==> src/rtl/io_bus_responder.sv <==
// io_bus_responder
// Memory-side responder for the CPU's single-port bus. An address at or above
// IO_MEM selects the I/O register file (LED, synchronized switches and an
// optional prescaled timer). Anything below IO_MEM goes to block RAM. I/O read
// data is registered so that the CPU sees the same one-cycle read latency as
// the RAM's registered output.
//
// Build option: define IO_TIMER_EN to implement the prescaler, TCNT, TCMP and
// STAT. When it is undefined, offsets 2..4 read 0 and ignore writes, irq is 0,
// and no timer flops exist.
//
// Register map (offset = adr - IO_MEM):
//   0 LED  RW  bits [7:0]
//   1 SW   RO  2-flop synchronized sw, zero-extended
//   2 TCNT RW  16-bit tick counter
//   3 TCMP RW  compare value
//   4 STAT     bit0 match flag (write 1 to clear), bit1 irq enable (RW)
//   5+         read 0, writes ignored
module io_bus_responder #(
    parameter int unsigned WIDTH    = 16,
    parameter logic [15:0] IO_MEM   = 16'hCFFD,
    parameter int unsigned PRESCALE = 50000
) (
    input  logic             clk,
    input  logic             reset,
    input  logic [15:0]      adr,
    input  logic [WIDTH-1:0] memOut,
    input  logic             memwrite_a,
    input  logic [WIDTH-1:0] ram_q,
    output logic             ram_we,
    output logic [WIDTH-1:0] memdata,
    input  logic [7:0]       sw,
    output logic [7:0]       led,
    output logic             irq
);

    typedef enum logic [2:0] {
        REG_LED  = 3'd0,
        REG_SW   = 3'd1,
        REG_TCNT = 3'd2,
        REG_TCMP = 3'd3,
        REG_STAT = 3'd4
    } reg_e;

    // A prescaler of zero cycles per tick is meaningless; stop elaboration.
    if (PRESCALE == 0) begin : g_bad_prescale
        $error("io_bus_responder: PRESCALE must be at least 1");
    end

    // ------------------------------------------------------------------
    // Address decode
    // ------------------------------------------------------------------
    logic        io_hit;
    logic [15:0] off;
    logic        reg_valid;
    reg_e        reg_sel;
    logic        io_we;
    logic [7:0]  wdata8;

    assign io_hit    = (adr >= IO_MEM);
    assign off       = adr - IO_MEM;
    assign reg_valid = io_hit && (off < 16'd5);
    assign reg_sel   = reg_e'(off[2:0]);
    assign io_we     = memwrite_a && io_hit;
    assign wdata8    = 8'(memOut);

    // I/O writes never reach RAM.
    assign ram_we = memwrite_a && !io_hit;

    // Not every write-data bit lands in a register in every build.
    logic unused_wdata;
    assign unused_wdata = ^memOut;

    // ------------------------------------------------------------------
    // LED register
    // ------------------------------------------------------------------
    logic [7:0] led_q, led_d;

    // LED next state: load the low byte on a write to offset 0.
    // NOTE: every always_comb starts by assigning a default to each output it
    // drives, so no path can leave a value unassigned and infer a latch.
    always_comb begin
        led_d = led_q;
        if (io_we && reg_valid && reg_sel == REG_LED) begin
            led_d = wdata8;
        end
    end

    // LED state register.
    // NOTE: reset is asynchronous active-low, so it sits in the sensitivity
    // list and takes effect without waiting for a clock edge.
    always_ff @(posedge clk or negedge reset) begin
        if (!reset) begin
            led_q <= '0;
        end else begin
            // NOTE: sequential state is updated with non-blocking assignments
            // so every flop samples values from before the edge.
            led_q <= led_d;
        end
    end

    assign led = led_q;

    // ------------------------------------------------------------------
    // Switch synchronizer
    // ------------------------------------------------------------------
    logic [7:0] sw_meta_q;
    logic [7:0] sw_sync_q;

    // Two-flop synchronizer for the asynchronous switch inputs.
    always_ff @(posedge clk or negedge reset) begin
        if (!reset) begin
            sw_meta_q <= '0;
            sw_sync_q <= '0;
        end else begin
            sw_meta_q <= sw;
            sw_sync_q <= sw_meta_q;
        end
    end

    // ------------------------------------------------------------------
    // Optional timer
    // ------------------------------------------------------------------
`ifdef IO_TIMER_EN
    localparam int unsigned PW = (PRESCALE > 1) ? $clog2(PRESCALE) : 1;
    localparam logic [PW-1:0] PRESC_MAX = PW'(PRESCALE - 1);

    logic [PW-1:0] presc_q, presc_d;
    logic [15:0]   tcnt_q, tcnt_d;
    logic [15:0]   tcmp_q, tcmp_d;
    logic          flag_q, flag_d;
    logic          en_q, en_d;
    logic          tick;
    logic          wr_tcnt, wr_tcmp, wr_stat;
    logic [15:0]   wdata16;

    assign wdata16 = 16'(memOut);
    assign wr_tcnt = io_we && reg_valid && reg_sel == REG_TCNT;
    assign wr_tcmp = io_we && reg_valid && reg_sel == REG_TCMP;
    assign wr_stat = io_we && reg_valid && reg_sel == REG_STAT;

    // Timer next state. A CPU write to TCNT overrides the tick increment, while
    // the compare always looks at the pre-increment, pre-write count. A match
    // setting the flag beats a simultaneous write-1-to-clear.
    always_comb begin
        tick    = (presc_q == PRESC_MAX);
        presc_d = tick ? '0 : presc_q + 1'b1;
        tcnt_d  = tcnt_q;
        tcmp_d  = tcmp_q;
        flag_d  = flag_q;
        en_d    = en_q;

        if (tick) begin
            tcnt_d = tcnt_q + 16'd1;
        end
        if (wr_tcnt) begin
            tcnt_d = wdata16;
        end
        if (wr_tcmp) begin
            tcmp_d = wdata16;
        end
        if (wr_stat) begin
            en_d = wdata16[1];
            if (wdata16[0]) begin
                flag_d = 1'b0;
            end
        end
        if (tick && tcnt_q == tcmp_q) begin
            flag_d = 1'b1;
        end
    end

    // Timer state registers.
    always_ff @(posedge clk or negedge reset) begin
        if (!reset) begin
            presc_q <= '0;
            tcnt_q  <= '0;
            tcmp_q  <= 16'hFFFF;
            flag_q  <= 1'b0;
            en_q    <= 1'b0;
        end else begin
            presc_q <= presc_d;
            tcnt_q  <= tcnt_d;
            tcmp_q  <= tcmp_d;
            flag_q  <= flag_d;
            en_q    <= en_d;
        end
    end

    assign irq = flag_q && en_q;
`else
    assign irq = 1'b0;
`endif

    // ------------------------------------------------------------------
    // Read path
    // ------------------------------------------------------------------
    logic             io_sel_q;
    logic [WIDTH-1:0] io_rdata_q, io_rdata_d;

    // Decode the register value addressed this cycle (pre-write contents).
    always_comb begin
        io_rdata_d = '0;
        if (reg_valid) begin
            case (reg_sel)
                REG_LED:  io_rdata_d = WIDTH'(led_q);
                REG_SW:   io_rdata_d = WIDTH'(sw_sync_q);
`ifdef IO_TIMER_EN
                REG_TCNT: io_rdata_d = WIDTH'(tcnt_q);
                REG_TCMP: io_rdata_d = WIDTH'(tcmp_q);
                REG_STAT: io_rdata_d = WIDTH'({en_q, flag_q});
`endif
                default:  io_rdata_d = '0;
            endcase
        end
    end

    // Register the I/O selection and data to line up with the RAM's latency.
    always_ff @(posedge clk or negedge reset) begin
        if (!reset) begin
            io_sel_q   <= 1'b0;
            io_rdata_q <= '0;
        end else begin
            io_sel_q   <= io_hit;
            io_rdata_q <= io_rdata_d;
        end
    end

    assign memdata = io_sel_q ? io_rdata_q : ram_q;

endmodule

==> config.mk <==
export PLATFORM = asap7
export DESIGN_NAME = io_bus_responder
export DESIGN_NICKNAME = d
export VERILOG_FILES = /design/src/rtl/io_bus_responder.sv
export SDC_FILE = /design/constraint.sdc
export NUM_CORES = 1
export LEC_CHECK = 0
export ABC_AREA = 1
export BUFFER_PORTS_ARGS = -buffer_cell BUFx2_ASAP7_75t_R
export CORE_MARGIN = 0.5
export CORE_UTILIZATION = 25
export CORNER = WC
export DETAILED_ROUTE_END_ITERATION = 8
export HOLD_SLACK_MARGIN = 5.0
export MAX_ROUTING_LAYER = M5
export PLACE_DENSITY_LB_ADDON = 0.25
export SETUP_SLACK_MARGIN = 40.0
export SYNTH_ARGS = -nofsm -noshare
export SYNTH_HDL_FRONTEND = slang
export SYNTH_SLANG_ARGS = --single-unit
export TNS_END_PERCENT = 100
==> constraint.sdc <==
# times in ps, capacitances in fF
create_clock -name clk -period 385 [get_ports clk]
set_clock_uncertainty 20 [all_clocks]
set_input_delay 77 -clock clk [delete_from_list [all_inputs] [get_ports clk]]
set_output_delay 77 -clock clk [all_outputs]
set_load 1 [all_outputs]
==> impl_metrics.csv, run 1 <==
group,metric,value,unit
critical_path,crit_start,"io_sel_q",
critical_path,crit_family,"flip-flops",
floorplanning,top_level_ports,85,
logic_synthesis,synth_fa_ha_area_share,0,%
grt,grt_overflow,0,
route,route.m3.wl,236,µm
route,firstDrtPassIters,4,
cells_and_area,antenna_cells,0,
floorplanning,die_area,124,µm²
clock_network,cts_tree,"done",
logic_synthesis,synth_xor_area_share,0,%
cells_and_area,layout_commonest_cell,"BUFx2",
clock_network,cts.sinks,33,
cells_and_area,nFillCells,513,
grt,grt_pass1_vias,1901,
critical_path,end_kind,"output port",
critical_path,crit_required,288,ps
timing,timing.hold.ws,11.3,ps
logic_synthesis,synth_warnings,1,
grt,grt_pass1_wl,805,µm
grt,grt_start_max_net_pins,34,
route,wl_m2,169,µm
placement,place_inst,358,
route,drt_iter0_markers,17,
logic_synthesis,synth_cell_types,23,
cells_and_area,fin_area,39.7,µm²
logic_synthesis,async_flop_share,100,%
clock_network,ctsRootBufferMaster,"BUFx2",
min_path,worstHoldPathType,"in -> reg",
critical_path,crit_path_end,"memdata[5]",
route,wl_per_cell,1.22,µm
placement,place_area,35.1,µm²
power_and_ir_drop,power_density,3610,nW/µm²
logic_synthesis,syn_area,25.6,µm²
critical_path,critPathMaxStageDelay,94,ps
critical_path,startpoint_type,"register",
run,drv_cap,0,
grt,grtUsageTotal,6.60,%
floorplanning,start_util,25.6,%
critical_path,crit_buf_inv,2,
timing,final_hold_viol_count,0,
power_and_ir_drop,finalPower,0.143,mW
critical_path,path_max_fanout,24,
critical_path,critPathKind,"reg -> out",
floorplanning,die_x,11.1,µm
logic_synthesis,postSynthRegisterBits,33,
floorplanning,coreArea,100,µm²
critical_path,r2r_cells,3,
critical_path,crit_arrival,310,ps
route,viasPerCell,4.71,
clock_network,htree_levels,2,
power_and_ir_drop,p_leak,399,nW
timing,rsz0062_at_grt,"yes",
timing,relSlewSlack,32.6,%
timing,fin_crit_sh,106,%
route,routed_wl,479,µm
logic_synthesis,synth_area_leaders,"DFFASRHQNx1 (49%), NAND2x2 (6.3%), NOR2x1 (5.1%)",
timing,setup-violations-final,16,
critical_path,r2r_slack,136,ps
critical_path,cp_num_cells,4,
logic_synthesis,synth_flop_cell,"DFFASRHQNx1",
placement,gp_congestion,0.534,
logic_synthesis,synth_top_area_share,48.8,%
placement,place_hpwl,384,µm
logic_synthesis,yosysSeqAreaShare,48.8,%
outcome,status,"complete, but fails checks",
timing,finalMaxSlewViolations,0,
route,num_vias,1850,
route,wl_m4,51,µm
placement,io_buffers,75,
timing,max_freq,2460,MHz
logic_synthesis,yosys.area.top_type,"DFFASRHQNx1",
logic_synthesis,synth_comb_area_leader,"simple AND/OR/NAND/NOR gates",
floorplanning,rows,37,
logic_synthesis,syn_area_per_cell,0.147,µm²
floorplanning,die_h,11.1,µm
clock_network,cts_buffers,5,
logic_synthesis,synth-simple-area-share,29.0,%
clock_network,path_clk_slew,46,ps
timing,worst_pin_slew,216,ps
route,drcViolationCount,0,
critical_path,r2r-end,"io_rdata_q[4]",
clock_network,ctsLongestPathBuffers,2,
timing,fin_ws,-22.1,ps
power_and_ir_drop,vdd_drop_max,1.32,mV
cells_and_area,layout.nets,377,
cells_and_area,syn2layout_area_growth,54.7,%
cells_and_area,final_layout_size_suffix_gt1_share,51.7,%
outcome,violations,"setup timing",
critical_path,path_cells,"BUFx6f > NOR2x1 > AO21x1 > BUFx2",
route,ant_nets,0,
cells_and_area,final_cells,393,
critical_path,rr_startpoint,"led[4]",
logic_synthesis,synth-compound-area-share,13.2,%
critical_path,slowest_stage,"DFFASRHQNx1",
timing,fin_crit,407,ps
cells_and_area,mostFrequentLayoutCells,"BUFx2 (98), DFFASRHQNx1 (33), TIEHIx1 (33)",
clock_network,clock_latency,76,ps
logic_synthesis,synthCells,174,
timing,setup_tns,-207,ps
## worst reg2reg max path: stages, from the launching register on
cell,delay (ps)
DFFASRHQNx1,101
INVx2,24
AO22x1,37
AND3x1,38
## final cells by class
type                       count  area, µm²  share of cell area [%]
clock buffer                   7      0.612                    1.54
clock inverter                 1     0.0729                   0.184
multi-input combinational     98       11.3                    28.4
inverter                      35       1.81                    4.56
sequential                    33       12.5                    31.5
timing repair buffer         111       9.74                    24.5
tap                           74       2.16                    5.44
tie                           34       1.49                    3.75
## sequential cells by signal, indices dropped and copies added, names as in the netlist
signal,cells
io_sel_q,1
led,8
sw_sync_q,8
sw_meta_q,8
io_rdata_q,8
## cell usage after synthesis (2+ instances only)
cell         number
AND3x1           11
BUFx2             5
OR3x1             2
AOI21x1           3
DFFASRHQNx1      33
AO22x1            8
NAND2x1           7
NAND2x2          11
NOR2x2            3
OAI21x1          11
NAND3x1           8
INVx1            25
AO21x1            8
AND2x2            9
NOR2x1           15
INVx2             8
## where the power goes
group / total [mW] / switching (mW) / internal (mW)
clock: 0.0452 / 0.0252 / 0.0200
sequential: 0.0580 / 0.00110 / 0.0568
combinational: 0.0402 / 0.0183 / 0.0215
## logic make-up after synthesis
kind of cell           after synthesis
AO/OA/AOI/OAI                       30
flip-flops                          33
AND/OR/NAND/NOR                     68
buffers and inverters               41
other                                2
## worst min path at each step
| stage | cells after the start | slack (ps) | to | from |
|---|---|---|---|---|
| after floorplan | 0 | 29 | io_rdata_q[0] | reset |
| after global placement | 1 | 47 | sw_sync_q[3] | sw_meta_q[3] |
| after detailed placement | 1 | 48 | sw_sync_q[3] | sw_meta_q[3] |
| after CTS | 3 | 7 | led[5] | memOut[5] |
| after global routing | 3 | 5 | led[0] | memOut[0] |
| final | 3 | 11 | led[1] | memOut[1] |
## per-stage QoR
stage,setup slack (ps),util (%)
3_3_place_gp,-1.33,35.0
2_1_floorplan,37.0,-
3_5_place_dp,-4.13,35.0
5_1_grt,-39.5,39.5
6_report,-22.1,39.5
4_1_cts,-25.6,39.1
## repair_timing
| item | 4_1_cts | 5_1_grt |
|---|---|---|
| resized for setup | 56 | 2 |
| setup buffers | 6 | 1 |
| hold buffers | 16 | 4 |
| gates cloned | 0 | 0 |
| hold endpoints to repair | 8 | 4 |
| pin swaps | 12 | 4 |
| endpoints found under the setup margin | 17 | 18 |
## per-layer routing
layer  track usage (%)  share of wire (%)
M4                2.55                 11
M5                1.79                4.6
M6                   -                  0
M2                9.94                 35
M3                10.5                 49
M7                   -                  0
(Power assumes the default switching activity.)
==> run 2: changes to the inputs <==
Settings changed: CORE_ASPECT_RATIO set to 1.4, RECOVER_POWER set to 25.
==> run 2 against run 1 <==
Net effect: the flow still finishes with violations (setup timing); global-route usage hardly changed; utilization is 0.94 points higher; combinational power is 2% higher; first-iteration DRC count grew to 3.0 times the previous value; clock power is 38% higher; sequential share of layout area is 0.85 points lower; sequential cell count stayed put; power is 13% higher; via count is 0.70% higher; count of clock-buffer cells in the layout is 1 higher; non-clock buffer count is 1 higher; critical endpoint unchanged; largest cell class unchanged.
==> impl_metrics.csv, run 2 (synthesized netlist as in run 1, its figures left out) <==
group,metric,value,unit
route,drcViolationCount,0,
clock_network,cts_buffers,5,
clock_network,cts_tree,"done",
clock_network,htree_levels,2,
timing,finalMaxSlewViolations,0,
cells_and_area,syn2layout_area_growth,59.0,%
critical_path,startpoint_type,"register",
route,wl_m2,149,µm
clock_network,ctsRootBufferMaster,"BUFx4",
timing,fin_ws,-13.2,ps
cells_and_area,seqCellArea,12.5,µm²
route,ant_nets,0,
grt,grt_start_max_net_pins,34,
clock_network,clock_latency,78,ps
cells_and_area,fin_area,40.8,µm²
critical_path,crit_arrival,301,ps
placement,io_buffers,75,
cells_and_area,final_cells,408,
placement,pre_cts_ws,-7.08,ps
route,firstDrtPassIters,4,
route,wl_m4,47,µm
floorplanning,die_area,124,µm²
clock_network,path_clk_slew,31,ps
power_and_ir_drop,p_leak,415,nW
cells_and_area,layout_commonest_cell,"BUFx2",
timing,fin_crit,398,ps
timing,relSlewSlack,31.1,%
cells_and_area,multi_input_area,11.3,µm²
clock_network,ctsLongestPathBuffers,2,
grt,grt_overflow,0,
timing,final_hold_viol_count,0,
floorplanning,start_util,25.5,%
min_path,worstHoldPathType,"in -> reg",
placement,place_inst,373,
placement,place_hpwl,376,µm
outcome,status,"complete, but fails checks",
timing,max_freq,2510,MHz
cells_and_area,layout.nets,378,
grt,grtUsageTotal,6.56,%
timing,setup_tns,-105,ps
cells_and_area,mostFrequentLayoutCells,"BUFx2 (91), DFFASRHQNx1 (33), TIEHIx1 (33)",
clock_network,cts.sinks,33,
floorplanning,coreArea,101,µm²
outcome,violations,"setup timing",
power_and_ir_drop,finalPower,0.162,mW
power_and_ir_drop,power_density,3970,nW/µm²
grt,grt_pass1_wl,790,µm
timing,rsz0062_at_grt,"yes",
timing,setup-violations-final,16,
timing,fin_crit_sh,103,%
floorplanning,rows,44,
route,drt_iter0_markers,51,
route,routed_wl,475,µm
critical_path,end_kind,"output port",
cells_and_area,final_layout_size_suffix_gt1_share,52.2,%
floorplanning,top_level_ports,85,
critical_path,crit_required,288,ps
floorplanning,die_x,9.56,µm
run,drv_cap,0,
cells_and_area,antenna_cells,0,
timing,timing.hold.ws,12.3,ps
placement,gp_congestion,0.491,
route,viasPerCell,4.57,
critical_path,path_max_fanout,24,
critical_path,critPathKind,"reg -> out",
floorplanning,die_h,13.0,µm
route,num_vias,1863,
placement,place_area,35.6,µm²
route,wl_per_cell,1.16,µm
cells_and_area,utilization,40.5,%
cells_and_area,nFillCells,526,
timing,worst_pin_slew,221,ps
grt,grt_pass1_vias,1988,
power_and_ir_drop,vdd_drop_max,1.35,mV
route,route.m3.wl,244,µm
[run 2: cell count changes in the layout (fill, tap and decap cells not counted), sizes merged]
cell,delta
BUF,+2
INV,-1
[run 2: cell type report]
cell class	instances	area share (%)
Clock buffer	8	2.43
Timing Repair Buffer	112	24.7
Multi-Input combinational cell	98	27.7
Tie cell	34	3.65
Tap cell	88	6.29
Sequential cell	33	30.7
Inverter	35	4.47
[run 2: power by group]
| group | internal (mW) | switching (mW) |
|---|---|---|
| Combinational | 0.0224 | 0.0184 |
| Sequential | 0.0571 | 0.00108 |
| Clock | 0.0372 | 0.0250 |
| Total | 0.117 | 0.0445 |
[run 2: critical path: stages, from the launching register on]
cell	delay, ps
DFFASRHQNx1	89
BUFx6f	47
NOR2x1	21
AO21x1	34
BUFx2	30
[run 2: worst paths after layout]
| check | slack, ps | startpoint | cells after the start | endpoint |
|---|---|---|---|---|
| min in group asynchronous | 20 | reset | 1 | sw_meta_q[7] |
| min reg2reg | 46 | sw_meta_q[3] | 1 | sw_sync_q[3] |
| max | -13 | io_sel_q | 4 | memdata[5] |
| max in group asynchronous | 278 | reset | 1 | io_rdata_q[2] |
| min | 12 | memOut[2] | 3 | led[2] |
| max reg2reg | 146 | led[1] | 3 | io_rdata_q[1] |
[run 2: what timing repair did]
| item | CTS | global route |
|---|---|---|
| endpoints found under the setup margin | 17 | 17 |
| hold buffers | 16 | 0 |
| resized for setup | 58 | 7 |
| endpoints found under the hold margin | 8 | 0 |
| pin swaps | 16 | 9 |
| setup buffers | 9 | 2 |
[run 2: metal layers]
layer	GRT usage [%]	vias to the layer above	share of wire, %
M1	-	795	-
M2	8.78	934	31
M3	11.3	94	51
M4	2.06	40	9.9
M5	2.29	0	7.2
M6	-	0	0
M7	-	-	0
==> run 3: changes to the inputs <==
Settings changed: ABC_AREA 1 to not set.
==> run 3 against run 2 <==
Net effect: synthesized cell count decreased by 14%; the run still ends with setup timing unresolved; utilization rose by 0.16 points; cell count is 4.7% lower; power shrank 15%; worst hold slack better by 5.9 ps; non-clock buffer count is 12 higher; count of clock-buffer cells in the layout stayed put; critical path type unchanged; maximum frequency is 2.1% lower; sequential cell count stayed put.
==> impl_metrics.csv, run 3 <==
group,metric,value,unit
route,num_vias,1885,
grt,grt.m3_usage,11.0,%
floorplanning,coreArea,91.9,µm²
timing,rsz0062_at_grt,"yes",
floorplanning,rows,42,
timing,fin_ws,-21.8,ps
logic_synthesis,synthCells,149,
critical_path,path_max_fanout,16,
grt,busiest_layer,"M3",
logic_synthesis,yosysSeqAreaShare,53.3,%
logic_synthesis,yosys.area.top_type,"DFFASRHQNx1",
floorplanning,top_level_ports,85,
critical_path,crit_required,288,ps
cells_and_area,layout.nets,363,
route,wl_per_cell,1.17,µm
logic_synthesis,synth_flop_cell,"DFFASRHQNx1",
critical_path,startpoint_type,"register",
outcome,violations,"setup timing",
clock_network,clock_latency,76,ps
route,wl_m4,32,µm
timing,max_freq,2460,MHz
placement,place_hpwl,367,µm
clock_network,cts.sinks,33,
route,drcViolationCount,0,
logic_synthesis,synth_most_common_cell,"DFFASRHQNx1",
cells_and_area,mostFrequentLayoutCells,"BUFx2 (106), DFFASRHQNx1 (33), TIEHIx1 (33)",
run,drv_cap,0,
critical_path,critPathKind,"reg -> out",
critical_path,end_kind,"output port",
cells_and_area,utilization,40.6,%
critical_path,crit_arrival,310,ps
route,route.m3.wl,233,µm
grt,grtUsageTotal,6.66,%
critical_path,r2r-end,"io_rdata_q[5]",
critical_path,rr_startpoint,"led[5]",
timing,fin_crit_sh,106,%
logic_synthesis,async_flop_share,100,%
clock_network,cts_buffers,5,
timing,final_hold_viol_count,0,
route,routed_wl,455,µm
clock_network,ctsLongestPathBuffers,2,
clock_network,htree_levels,2,
placement,gp_congestion,0.513,
placement,io_buffers,75,
timing,setup-violations-final,17,
power_and_ir_drop,power_density,3690,nW/µm²
power_and_ir_drop,p_leak,395,nW
clock_network,ctsRootBufferMaster,"BUFx4",
cells_and_area,final_cells,389,
logic_synthesis,synth_warnings,1,
placement,pre_cts_ws,-19.1,ps
min_path,worstHoldPathType,"in -> async",
logic_synthesis,synth_cell_types,30,
floorplanning,die_area,114,µm²
critical_path,r2r_slack,131,ps
route,viasPerCell,4.85,
timing,fin_crit,407,ps
floorplanning,die_x,9.19,µm
grt,grt_pass1_vias,1864,
power_and_ir_drop,finalPower,0.138,mW
timing,worst_pin_slew,208,ps
logic_synthesis,synth_area_leaders,"DFFASRHQNx1 (53%), OAI22x1 (5.0%), AND5x1 (5.0%)",
timing,relSlewSlack,35.1,%
floorplanning,start_util,25.5,%
grt,use_m2,9.21,%
timing,finalMaxSlewViolations,0,
outcome,status,"complete, but fails checks",
grt,grt_overflow,0,
timing,setup_tns,-257,ps
cells_and_area,layout_commonest_cell,"BUFx2",
route,wl_m2,155,µm
clock_network,cts_tree,"done",
placement,place_inst,353,
power_and_ir_drop,vdd_drop_max,1.46,mV
timing,timing.hold.ws,18.2,ps
cells_and_area,antenna_cells,0,
clock_network,path_clk_slew,29,ps
grt,use_m4,1.97,%
route,firstDrtPassIters,2,
grt,grt_start_max_net_pins,34,
logic_synthesis,postSynthRegisterBits,33,
cells_and_area,final_layout_size_suffix_gt1_share,57.0,%
route,drt_iter0_markers,18,
route,ant_nets,0,
logic_synthesis,netlist_top_cells_count,"DFFASRHQNx1 (33), INVx1 (26), AND5x1 (10)",
logic_synthesis,synth_top_area_share,53.3,%
grt,grt_pass1_wl,753,µm
cells_and_area,syn2layout_area_growth,59.1,%
cells_and_area,fin_area,37.3,µm²
floorplanning,die_h,12.5,µm
logic_synthesis,syn_area,23.5,µm²
logic_synthesis,syn_area_per_cell,0.157,µm²
placement,place_area,33.8,µm²
critical_path,r2r_cells,3,
## run 3: cell type report
cell class	count	area, µm²
fillers	516	54.5
flip-flops and latches	33	12.5
repair buffers	124	9.93
multi-input cells	77	8.53
well taps	84	2.45
inverters	29	1.69
tie cells	34	1.49
clock buffers	8	0.729
## run 3: where the power goes
group,switching [mW],internal (mW)
clock network,0.0233,0.0242
registers,0.000881,0.0563
logic,0.0139,0.0189
## run 3: cell families after synthesis
family	Yosys count	synth area share, %
other	2	0.373
AND/OR/NAND/NOR	50	21.8
buffers and inverters	37	10.4
AO/OA/AOI/OAI	27	14.0
flip-flops	33	53.3
## run 3: metal layers
metal  share of wire (%)  vias to the layer above
M7                     0                        -
M6                     0                        0
M5                   7.3                        0
M4                   7.0                       39
M3                    51                      108
M2                    34                      960
M1                     -                      778
## run 3: worst max-delay path by stage
stage	endpoint	from	slack, ps	depth (start not counted)
after CTS	memdata[4]	io_sel_q	-25	4
after detailed placement	ram_we	adr[5]	-19	6
after floorplan	ram_we	adr[5]	5	5
after global placement	ram_we	adr[5]	-18	6
final	memdata[4]	io_sel_q	-22	4
after global routing	memdata[4]	io_sel_q	-35	4
## run 3: timing repair
item	CTS	global route
hold buffers	16	0
pin swaps	5	6
endpoints found under the hold margin	8	0
endpoints found under the setup margin	19	23
resized for setup	23	7
setup buffers	5	7
## run 3: critical path, cell delays in order (launching register included)
cell and delay (ps):
DFFASRHQNx1 106, INVx3 49, NAND2x1 22, OA21x2 27, BUFx3 27
